**config.mk**
```make
export PLATFORM = asap7
export DESIGN_NAME = dtack_generator
export DESIGN_NICKNAME = d
export VERILOG_FILES = /design/src/rtl/dtack_generator.sv
export SDC_FILE = /design/constraint.sdc
export NUM_CORES = 1
export LEC_CHECK = 0
export BUFFER_PORTS_ARGS = -buffer_cell BUFx4_ASAP7_75t_R
export CAP_MARGIN = 20
export CORE_MARGIN = 1
export CORE_UTILIZATION = 30
export CORNER = BC
export CTS_CLUSTER_DIAMETER = 20
export DETAILED_ROUTE_END_ITERATION = 12
export GPL_ROUTABILITY_DRIVEN = 0
export GPL_TIMING_DRIVEN = 0
export PLACE_DENSITY = 0.62
export SLEW_MARGIN = 20
export SYNTH_ARGS = -nofsm -noshare
export SYNTH_HDL_FRONTEND = slang
export SYNTH_SLANG_ARGS = --single-unit
```
**constraint.sdc**
```tcl
# times in ps, capacitances in fF
create_clock -name Clock -period 180 [get_ports Clock]
set_clock_uncertainty 15 [all_clocks]
set_input_delay 18 -clock Clock [delete_from_list [all_inputs] [get_ports Clock]]
set_output_delay 18 -clock Clock [all_outputs]
set_load 3 [all_outputs]
```
**src/rtl/dtack_generator.sv**
```systemverilog
// 68k DTACK/BERR generator: per-region wait states or DRAM handshake.
// Optional bus timeout with BERR_L enabled by defining BUS_TIMEOUT_EN.
module dtack_generator #(
   parameter int unsigned ROM_WAIT = 1,
   parameter int unsigned RAM_WAIT = 1,
   parameter int unsigned IO_WAIT  = 2,
   parameter int unsigned GFX_WAIT = 3,
   parameter int unsigned CNT_W    = 4,
   parameter int unsigned TIMEOUT  = 255
) (
   input  logic Clock,
   input  logic Reset_H,
   input  logic AS_L,
   input  logic UDS_L,
   input  logic LDS_L,
   input  logic OnChipRomSelect_H,
   input  logic OnChipRamSelect_H,
   input  logic DramSelect_H,
   input  logic IOSelect_H,
   input  logic GraphicsCS_L,
   input  logic wrencursor,
   input  logic VoiceControl_H,
   input  logic DramDtack_L,
   output logic DTACK_L,
   output logic BERR_L,
   output logic Busy_H
);

   localparam int unsigned WaitMax = (1 << CNT_W) - 1;

   if (ROM_WAIT > WaitMax || RAM_WAIT > WaitMax ||
       IO_WAIT > WaitMax || GFX_WAIT > WaitMax ||
       TIMEOUT == 0) begin : gBadParam
      $error("dtack_generator: wait value exceeds counter or zero timeout");
   end

   typedef enum logic [2:0] {
      IDLE,
      WAIT,
      DRAMWAIT,
`ifdef BUS_TIMEOUT_EN
      ERR,
`endif
      ACK
   } state_t;

   state_t state, nextState;

   logic [CNT_W-1:0] waitCnt;
   logic             mapped;
   logic             startCycle;
   logic             selDram;
   logic             selMapped;
   logic [CNT_W-1:0] selWait;
   logic             gfxSel;
   logic             dtackNext;

`ifdef BUS_TIMEOUT_EN
   localparam int unsigned TO_W = $clog2(TIMEOUT + 1);
   logic [TO_W-1:0] toCnt;
   logic            timedOut;
   logic            berrNext;

   assign timedOut = (toCnt == TO_W'(TIMEOUT));
`endif

   assign startCycle = !AS_L && (!UDS_L || !LDS_L);
   // GraphicsCS_L is driven high by the decoder when selected
   assign gfxSel = GraphicsCS_L || wrencursor || VoiceControl_H;

   always_comb begin
      selDram   = 1'b0;
      selMapped = 1'b1;
      selWait   = '0;
      if (OnChipRomSelect_H)
         selWait = CNT_W'(ROM_WAIT);
      else if (OnChipRamSelect_H)
         selWait = CNT_W'(RAM_WAIT);
      else if (DramSelect_H)
         selDram = 1'b1;
      else if (IOSelect_H)
         selWait = CNT_W'(IO_WAIT);
      else if (gfxSel)
         selWait = CNT_W'(GFX_WAIT);
      else
         selMapped = 1'b0;
   end

   always_ff @(posedge Clock or posedge Reset_H) begin
      if (Reset_H)
         state <= IDLE;
      else
         state <= nextState;
   end

   always_comb begin
      nextState = state;
      unique case (state)
         IDLE: begin
            if (startCycle)
               nextState = selDram ? DRAMWAIT : WAIT;
         end
         WAIT: begin
            if (AS_L)
               nextState = IDLE;
            else if (mapped && waitCnt == '0)
               nextState = ACK;
`ifdef BUS_TIMEOUT_EN
            else if (timedOut)
               nextState = ERR;
`endif
         end
         DRAMWAIT: begin
            if (AS_L)
               nextState = IDLE;
            else if (!DramDtack_L)
               nextState = ACK;
`ifdef BUS_TIMEOUT_EN
            else if (timedOut)
               nextState = ERR;
`endif
         end
`ifdef BUS_TIMEOUT_EN
         ERR: begin
            if (AS_L)
               nextState = IDLE;
         end
`endif
         ACK: begin
            if (AS_L)
               nextState = IDLE;
         end
         default: nextState = IDLE;
      endcase
   end

   always_comb begin
      Busy_H    = (state != IDLE);
      dtackNext = (nextState != ACK);
`ifdef BUS_TIMEOUT_EN
      berrNext  = (nextState != ERR);
`endif
   end

   // region is latched at the start edge; later select changes are ignored
   always_ff @(posedge Clock or posedge Reset_H) begin
      if (Reset_H) begin
         waitCnt <= '0;
         mapped  <= 1'b0;
         DTACK_L <= 1'b1;
      end else begin
         DTACK_L <= dtackNext;
         if (state == IDLE) begin
            if (startCycle) begin
               waitCnt <= selWait;
               mapped  <= selMapped;
            end
         end else if (state == WAIT && waitCnt != '0) begin
            waitCnt <= waitCnt - 1'b1;
         end
      end
   end

`ifdef BUS_TIMEOUT_EN
   always_ff @(posedge Clock or posedge Reset_H) begin
      if (Reset_H) begin
         toCnt  <= '0;
         BERR_L <= 1'b1;
      end else begin
         BERR_L <= berrNext;
         if (state == WAIT || state == DRAMWAIT)
            toCnt <= toCnt + 1'b1;
         else
            toCnt <= '0;
      end
   end
`else
   assign BERR_L = 1'b1;
`endif

endmodule

```
==> results.py, run 1 <==
metrics = {
    "layout": {
        "fillerInstances": 155,
        "finalNonFillerCells": 128,
        "syn_to_final_growth_pct": 42.6,
        "layout_commonest_cell": "BUFx4",
        "antenna_cells": 0,
        "final_layout_size_suffix_gt1_share_pct": 41.1,
        "multi_input_area_um2": 4.45,
        "register_area_um2": 3.03,
        "final_nets": 105,
        "final_cell_mix": "BUFx4 (14), TIEHIx1 (9), DFFASRHQNx1 (8), INVx1 (8), BUFx2 (7)",
    },
    "flow_run": {
        "max-cap-violations": 0,
    },
    "run_status": {
        "status": "complete, no violations",
    },
    "drt": {
        "ant_nets": 0,
        "wire_per_inst_um": 1.27,
        "drt-initial-drc-count": 15,
        "wl_um": 163,
        "m2_length_um": 64,
        "drt_drc_violations_left": 0,
        "routed_via_density": 5.36,
        "via_count": 686,
        "wl_m4_um": 16,
        "wl_m3_um": 73,
        "first_pass_iters": 2,
    },
    "power": {
        "total_power_mw": 0.367,
        "power_per_cell_area_nw_per_um2": 31300,
        "peakVddDrop_v": 0.0112,
        "p_leak_nw": 6.24,
    },
    "clock_tree": {
        "clk_path_buf_depth": 2,
        "numCtsBuffers": 3,
        "cts.clk_slew.worst_paths_ps": 11,
        "tritoncts": "done",
        "htreeDepth": 1,
        "cts_root_buf": "BUFx2",
        "clk_latency_ps": 28,
        "clock-sinks": 8,
    },
    "floorplanning": {
        "row_count": 19,
        "dieArea_um2": 52.3,
        "core_um2": 26.6,
        "die_height_um": 7.23,
        "initial_core_util_pct": 30.9,
        "die_x_um": 7.23,
        "io_pins": 16,
    },
    "sta": {
        "max_freq_mhz": 5670,
        "finalHoldViolCount": 0,
        "period_needed_ps": 176,
        "setup_viol": 0,
        "timing.hold.ws_ps": 2.51,
        "worstMarginPinSlew_ps": 52.6,
        "rsz0062_at_grt": "false",
        "fin_tns_setup_ps": 0,
        "relSlewSlack_pct": 83.6,
        "min_period_over_period_pct": 98.0,
        "drv_slew": 0,
    },
    "synthesis": {
        "postSynthCellCount": 60,
        "yosysTopAreaCell": "DFFASRHQNx1",
        "synth_area_leaders": "DFFASRHQNx1 (37%), OR3x1 (5.3%), INVx1 (4.3%), OA21x2 (3.7%), OR4x1 (3.7%)",
        "synth_area_um2": 8.21,
        "ys_warn_count": 1,
        "yosysTopAreaCellShare_pct": 36.9,
        "yosys_register_bits": 8,
        "seq_area_frac_synth_pct": 36.9,
        "syn_avg_cell_area_um2": 0.137,
        "synthDistinctLibCells": 28,
    },
    "placed_design": {
        "port_buffers": 14,
        "dp_hpwl_um": 128,
        "post-place-cells": 120,
    },
    "setup_path": {
        "arrival_ps": 186,
        "setup.worst_path.end": "DTACK_L",
        "startpoint": "state[0]",
        "r2r_cells": 5,
        "path_class": "reg2reg",
        "worstSetupEndpointType": "flop",
        "ff2ff_setup_slack_ps": 4,
        "regToRegStartpoint": "state[0]",
        "startpoint_type": "flop",
        "r2r_end": "DTACK_L",
        "crit_path_max_fanout": 10,
        "critPathRequiredTime_ps": 189,
    },
    "global_routing": {
        "grt_pass1_vias": 643,
        "overflow": 0,
        "grt_start_max_net_pins": 11,
        "grt_pass1_wl_um": 277,
        "grtUsageTotal_pct": 4.33,
    },
    "worst_hold_path": {
        "min_path_type": "in2async",
    },
}
## how the worst min path moves through the flow
stage          slack [ps]       end  cells after the start
6_report                3  state[0]                      3
2_1_floorplan          -1  state[1]                      1
5_1_grt                 2  state[0]                      3
4_1_cts               0.3  state[0]                      3
3_3_place_gp           19  state[0]                      2
3_5_place_dp           20  state[0]                      2
## cell usage after synthesis
library cell / number
OR3x2: 1
OA33x2: 1
AND2x2: 1
NOR2x1: 3
XOR2x2: 1
NAND3x1: 1
OAI21x1: 1
AND3x1: 3
TIEHIx1: 1
OR2x4: 1
OR4x1: 3
AO21x1: 1
OR2x2: 2
BUFx12f: 1
NOR3x1: 1
NAND2x2: 1
AO32x1: 2
AO221x1: 1
DFFASRHQNx1: 8
NAND2x1: 3
AO22x1: 1
BUFx2: 1
OR3x1: 5
OA21x2: 3
INVx1: 8
AND4x1: 2
OA211x2: 2
AOI221x1: 1
## cell type report
type	count	area share, %
buffer	2	2.86
clock buffer	3	1.87
inverter	8	2.99
multi-input combinational	41	38.0
sequential	8	25.9
tap	38	9.46
tie	9	3.36
timing repair buffer	19	15.6
## critical path: stages, from the launching register on
cell and delay [ps]:
DFFASRHQNx1 50, NAND2x2 12, BUFx12f 16, OR4x1 25, OA211x2 29, OR3x2 24
## cells by family after synthesis
logic type / share of synthesized area, %
AOI/OAI and AO/OA: 19.5
xor gates and xnor gates: 1.95
buffers and inverters: 8.35
DFF: 36.9
other: 0.533
and+or+nand+nor: 32.7
## metrics by stage
step,util (%),setup slack (ps),instance area (um^2)
4_1_cts,43.8,5.06,11.6
5_1_grt,44.0,1.08,11.7
6_report,44.0,3.58,11.7
3_3_place_gp,41.7,-4.40,11.1
3_5_place_dp,41.7,-3.97,11.1
2_1_floorplan,-,3.12,8.56
## where the power goes
group / total [mW] / internal, mW / leakage, nW / switching [mW]
Clock: 0.0447 / 0.0223 / 0.130 / 0.0224
Combinational: 0.204 / 0.114 / 5.18 / 0.0900
Sequential: 0.118 / 0.0899 / 0.921 / 0.0280
## layer usage
layer / vias to the layer above / part of all wire, % / GRT usage, %
M6: 0 / 0 / 0
M4: 11 / 9.8 / 2.27
M1: 268 / - / -
M7: - / 0 / 0
M5: 0 / 6.1 / 3.32
M3: 35 / 45 / 7.51
M2: 372 / 39 / 8.57
## sequential cells by signal (all words and copies together) (netlist names)
signal and count:
DTACK_L 1, mapped 1, state 2, waitCnt 4
## timing repair
item	CTS	global route
setup endpoints to repair	2	0
hold endpoints to repair	10	1
setup buffers	2	0
gates resized for setup	0	0
hold buffers	2	1
Note: power is estimated with default switching activity, not from simulation.
==> inputs of run 2 (changes only) <==
Settings changed: CORE_UTILIZATION 30 to 46, PLACE_DENSITY 0.62 to 0.83, RECOVER_POWER set to 50.
==> run 2 against run 1 <==
  * Register-to-register slack barely moved
  * Total power rose by 0.14%
  * Hold slack got worse by 0.72 ps
  * First-iteration DRC count rose by 40%
  * Global-route usage rose by 1.5 points
  * Cell area fell by 2.6%
  * Largest cell class unchanged
  * Highest routed layer unchanged
==> results.py, run 2 (synthesis gave the netlist of run 1 again) <==
metrics = {
    "power": {
        "total_power_mw": 0.367,
        "clock_power_share_pct": 12.3,
        "p_sw_mw": 0.141,
        "pwr-share-seq_pct": 32.0,
        "peakVddDrop_v": 0.00697,
        "p_leak_nw": 6.19,
        "power_per_cell_area_nw_per_um2": 32200,
        "p_sw_share_pct": 38.5,
        "pwr-share-comb_pct": 55.8,
        "internal-power_mw": 0.226,
    },
    "layout": {
        "syn_to_final_growth_pct": 38.9,
        "largest_register": "waitCnt",
        "antenna_cells": 0,
        "final_layout_size_suffix_gt1_share_pct": 40.4,
        "reg_top3": "waitCnt x4, state x2",
        "final_cell_mix": "BUFx4 (14), TIEHIx1 (9), DFFASRHQNx1 (8), INVx1 (8), BUFx2 (6)",
        "finalNonFillerCells": 119,
        "final_util_pct": 67.7,
        "largest_reg_flops": 4,
        "final_nets": 104,
        "layout_commonest_cell": "BUFx4",
        "fillerInstances": 95,
    },
    "setup_path": {
        "regToRegStartpoint": "state[1]",
        "cp_top_family": "simple AND/OR/NAND/NOR gates",
        "r2r_end": "DTACK_L",
        "crit_path_max_fanout": 10,
        "r2r_cells": 5,
        "critPathBufInv": 1,
        "startpoint_type": "flop",
        "critPathRequiredTime_ps": 189,
        "worstSetupEndpointType": "flop",
        "slowest_stage": "DFFASRHQNx1",
        "crit_chain": "NAND2x2, BUFx12f, OR4x1, OA211x2, OR3x2",
        "ff2ff_setup_slack_ps": 5,
        "arrival_ps": 185,
        "max_stage_delay_ps": 49,
        "path_class": "reg2reg",
    },
    "flow_run": {
        "max-cap-violations": 0,
    },
    "worst_hold_path": {
        "holdPathStages": 3,
        "hold_end": "state[0]",
        "min_path_type": "in2reg",
        "holdCritStartpoint": "AS_L",
    },
    "drt": {
        "via_count": 678,
        "wl_um": 156,
        "routed_via_density": 5.70,
        "m2_length_um": 53,
        "wl_m3_um": 78,
        "ant_nets": 0,
        "wire_per_inst_um": 1.31,
        "first_pass_iters": 2,
        "wl_m4_um": 18,
        "drt_drc_violations_left": 0,
        "drt-initial-drc-count": 21,
    },
    "floorplanning": {
        "die_x_um": 6.22,
        "die_height_um": 6.22,
        "initial_core_util_pct": 48.7,
        "dieArea_um2": 38.7,
        "core_um2": 16.8,
        "io_pins": 16,
        "row_count": 15,
    },
    "sta": {
        "min_period_over_period_pct": 97.4,
        "drv_slew": 0,
        "period_needed_ps": 175,
        "finalHoldViolCount": 0,
        "max_freq_mhz": 5700,
        "relSlewSlack_pct": 83.8,
        "timing.hold.ws_ps": 1.79,
        "rsz0062_at_grt": "false",
        "setup_viol": 0,
        "worstMarginPinSlew_ps": 51.9,
    },
    "placed_design": {
        "post-place-cells": 112,
        "port_buffers": 14,
        "dp_hpwl_um": 126,
    },
    "global_routing": {
        "overflow": 0,
        "grtUsageTotal_pct": 5.84,
        "grt_start_max_net_pins": 11,
        "grt_pass1_vias": 655,
        "grt_pass1_wl_um": 270,
    },
    "clock_tree": {
        "clk_path_buf_depth": 2,
        "htreeDepth": 1,
        "numCtsBuffers": 3,
        "ctsResizeCount": 0,
        "clk_latency_ps": 27,
        "cts_root_buf": "BUFx2",
        "clock-sinks": 8,
        "tritoncts": "done",
        "cts.clk_slew.worst_paths_ps": 11,
    },
    "run_status": {
        "status": "complete, no violations",
    },
}
==> run 2: cell count changes in the layout (fill, tap and decap cells not counted), sizes merged <==
cell / delta
BUF: -1
==> run 2: layout make-up <==
class                           instances  area, um^2  area share [%]
Multi-Input combinational cell         41        4.45            39.0
Inverter                                8       0.350            3.07
Clock buffer                            3       0.219            1.92
Sequential cell                         8        3.03            26.6
Tie cell                                9       0.394            3.45
Buffer                                  2       0.335            2.94
Timing Repair Buffer                   18        1.75            15.3
Tap cell                               30       0.875            7.67
==> run 2: power groups by stage <==
stage,Sequential (mW),Combinational (mW),Clock (mW)
after global placement,0.122,0.191,0
after detailed placement,0.122,0.193,0
after CTS,0.117,0.205,0.0447
final,0.117,0.205,0.0450
after global routing,0.119,0.213,0.0480
after floorplan,0.118,0.162,0
==> run 2: worst max path at each step <==
stage,startpoint,to,cells after the start
5_1_grt,state[1],waitCnt[3],5
4_1_cts,state[1],DTACK_L,5
3_5_place_dp,state[1],DTACK_L,5
2_1_floorplan,state[0],waitCnt[3],5
3_3_place_gp,state[0],DTACK_L,5
6_report,state[1],DTACK_L,5
==> run 2: stage by stage <==
stage | setup WS, ps | instance area, um^2 | TNS (ps)
global placement | -3.29 | 10.9 | -5.53
detailed placement | -3.64 | 10.9 | -6.84
finish | 4.71 | 11.4 | 0
CTS | 5.71 | 11.4 | 0
global route | 0.550 | 11.4 | 0
floorplan | 3.12 | 8.56 | 0
==> run 2: tightest hold or removal path: cells and delay by family <==
| kind | cells | cell delay [ps] |
|---|---|---|
| buffers and inverters | 2 | 29 |
| and+or+nand+nor | 1 | 9 |
==> run 2: repair_timing <==
action                                 4_1_cts  5_1_grt
setup buffers                                2        0
setup endpoints to repair                    2        0
hold buffers                                 2        0
endpoints found under the hold margin       10        0
==> run 2: routing by layer <==
layer	share of wire (%)	GRT usage [%]	vias to the layer above
M1	-	-	266
M2	34	12.1	362
M3	50	11.4	44
M4	12	2.20	6
M5	3.2	2.97	0
M6	0	0	0
M7	0	0	-
==> inputs of run 3 (changes only) <==
Settings changed: CTS_BUF_LIST set to BUFx4_ASAP7_75t_R BUFx8_ASAP7_75t_R BUFx16f_ASAP7_75t_R.
==> run 3 against run 2 <==
  * Combinational power barely moved
  * Global-route usage rose by 0.10 points
  * Clock-buffer cell count did not move
  * Core utilization rose by 1.8 points
  * Hold slack improved by 5.8 ps
  * Maximum frequency fell by 0.21%
  * Wire length rose by 3.2%
  * Flip-flop and latch count did not move
  * Critical endpoint unchanged
==> results.py, run 3 (synthesis gave the netlist of run 1 again) <==
metrics = {
    "drt": {
        "wire_per_inst_um": 1.32,
        "drt_drc_violations_left": 0,
        "first_pass_iters": 2,
        "wl_m3_um": 80,
        "drt-initial-drc-count": 12,
        "wl_m4_um": 19,
        "m2_length_um": 55,
        "routed_via_density": 5.76,
        "wl_um": 161,
        "via_count": 703,
        "ant_nets": 0,
    },
    "placed_design": {
        "placed_area_um2": 10.9,
        "dp_hpwl_um": 126,
        "port_buffers": 14,
    },
    "layout": {
        "reg_top3": "waitCnt x4, state x2",
        "antenna_cells": 0,
        "largest_reg_flops": 4,
        "syn_to_final_growth_pct": 42.6,
        "largest_register": "waitCnt",
        "design_area_um2": 11.7,
        "final_layout_size_suffix_gt1_share_pct": 42.4,
        "final_cell_mix": "BUFx4 (17), TIEHIx1 (9), DFFASRHQNx1 (8), INVx1 (8), BUFx2 (6)",
        "final_nets": 107,
        "fillerInstances": 91,
        "layout_commonest_cell": "BUFx4",
    },
    "global_routing": {
        "grt_pass1_vias": 672,
        "grt_pass1_wl_um": 274,
        "grtUsageTotal_pct": 5.94,
        "overflow": 0,
        "grt_start_max_net_pins": 11,
    },
    "clock_tree": {
        "tritoncts": "done",
        "clk_path_buf_depth": 2,
        "htreeDepth": 1,
        "numCtsBuffers": 3,
        "ctsResizeCount": 0,
        "clk_latency_ps": 34,
        "cts.clk_slew.worst_paths_ps": 10,
        "clock-sinks": 8,
        "cts_root_buf": "BUFx4",
    },
    "sta": {
        "max_freq_mhz": 5690,
        "period_needed_ps": 176,
        "rsz0062_at_grt": "false",
        "min_period_over_period_pct": 97.6,
        "relSlewSlack_pct": 83.7,
        "drv_slew": 0,
        "worstMarginPinSlew_ps": 52.2,
        "finalHoldViolCount": 0,
        "setup_viol": 0,
    },
    "power": {
        "power_per_cell_area_nw_per_um2": 33100,
        "total_power_mw": 0.388,
        "p_leak_nw": 6.42,
        "peakVddDrop_v": 0.00710,
    },
    "flow_run": {
        "max-cap-violations": 0,
    },
    "floorplanning": {
        "row_count": 15,
        "io_pins": 16,
        "core_um2": 16.8,
        "die_x_um": 6.22,
        "die_height_um": 6.22,
        "dieArea_um2": 38.7,
        "initial_core_util_pct": 48.7,
    },
    "setup_path": {
        "max_stage_delay_ps": 49,
        "slowest_stage": "DFFASRHQNx1",
        "arrival_ps": 191,
        "critPathRequiredTime_ps": 196,
        "path_class": "reg2reg",
        "crit_chain": "NAND2x2, BUFx12f, OR4x1, OA211x2, OR3x2",
        "worstSetupEndpointType": "flop",
        "crit_path_max_fanout": 10,
        "startpoint_type": "flop",
    },
    "worst_hold_path": {
        "min_path_type": "in2reg",
    },
    "run_status": {
        "status": "complete, no violations",
    },
}
[run 3: changes by cell type in the layout (fill, tap and decap cells not counted), sizes merged]
cell / delta
BUF: +3
[run 3: layout make-up]
class | instances | area, um^2 | area share [%]
inverter | 8 | 0.350 | 2.99
buffer | 2 | 0.335 | 2.86
tie | 9 | 0.394 | 3.36
timing repair buffer | 21 | 1.97 | 16.8
tap | 30 | 0.875 | 7.47
multi-input combinational | 41 | 4.45 | 38.0
sequential | 8 | 3.03 | 25.9
clock buffer | 3 | 0.306 | 2.62
[run 3: worst paths after layout]
| kind | startpoint | endpoint | slack [ps] | cells past startpoint |
|---|---|---|---|---|
| setup / recovery | state[1] | DTACK_L | 4 | 5 |
| hold / removal | DramSelect_H | mapped | 8 | 3 |
| setup reg to reg | state[1] | DTACK_L | 4 | 5 |
| hold reg to reg | mapped | mapped | 34 | 2 |
| max in group asynchronous | Reset_H | DTACK_L | 115 | 4 |
| min in group asynchronous | Reset_H | waitCnt[3] | 8 | 4 |
[run 3: metrics by stage]
step / utilization (%) / instances / TNS, ps / setup WS (ps) / hold slack, ps
2_1_floorplan: - / 68 / 0 / 3.12 / -1.28
3_3_place_gp: 64.5 / 112 / -5.53 / -3.29 / 19.1
3_5_place_dp: 64.5 / 112 / -6.84 / -3.64 / 18.9
4_1_cts: 69.5 / 122 / 0 / 5.66 / 7.54
5_1_grt: 69.5 / 122 / 0 / 0.790 / 8.02
6_report: 69.5 / 122 / 0 / 4.35 / 7.62
[run 3: critical path, delay by kind of cell (launching register included)]
| kind | cells | cell delay [ps] |
|---|---|---|
| AOI/OAI and AO/OA | 1 | 28 |
| buffers and inverters | 1 | 17 |
| DFF | 1 | 49 |
| and+or+nand+nor | 3 | 62 |
[run 3: power by group]
| group | leakage [nW] | switching, mW | internal, mW |
|---|---|---|---|
| Sequential | 0.921 | 0.0276 | 0.0901 |
| Clock | 0.228 | 0.0227 | 0.0396 |
| Combinational | 5.27 | 0.0922 | 0.116 |
[run 3: per-layer routing]
layer	vias to the layer above	global-route usage [%]	share of wire, %
M1	272	-	-
M2	375	12.0	34
M3	49	11.6	50
M4	7	2.32	12
M5	0	3.33	3.7
M6	0	0	0
M7	-	0	0
[run 3: what timing repair did]
item                                    in CTS  in global routing
hold buffers                                 5                  0
endpoints found under the hold margin       11                  0
endpoints found under the setup margin       3                  0
setup buffers                                2                  0
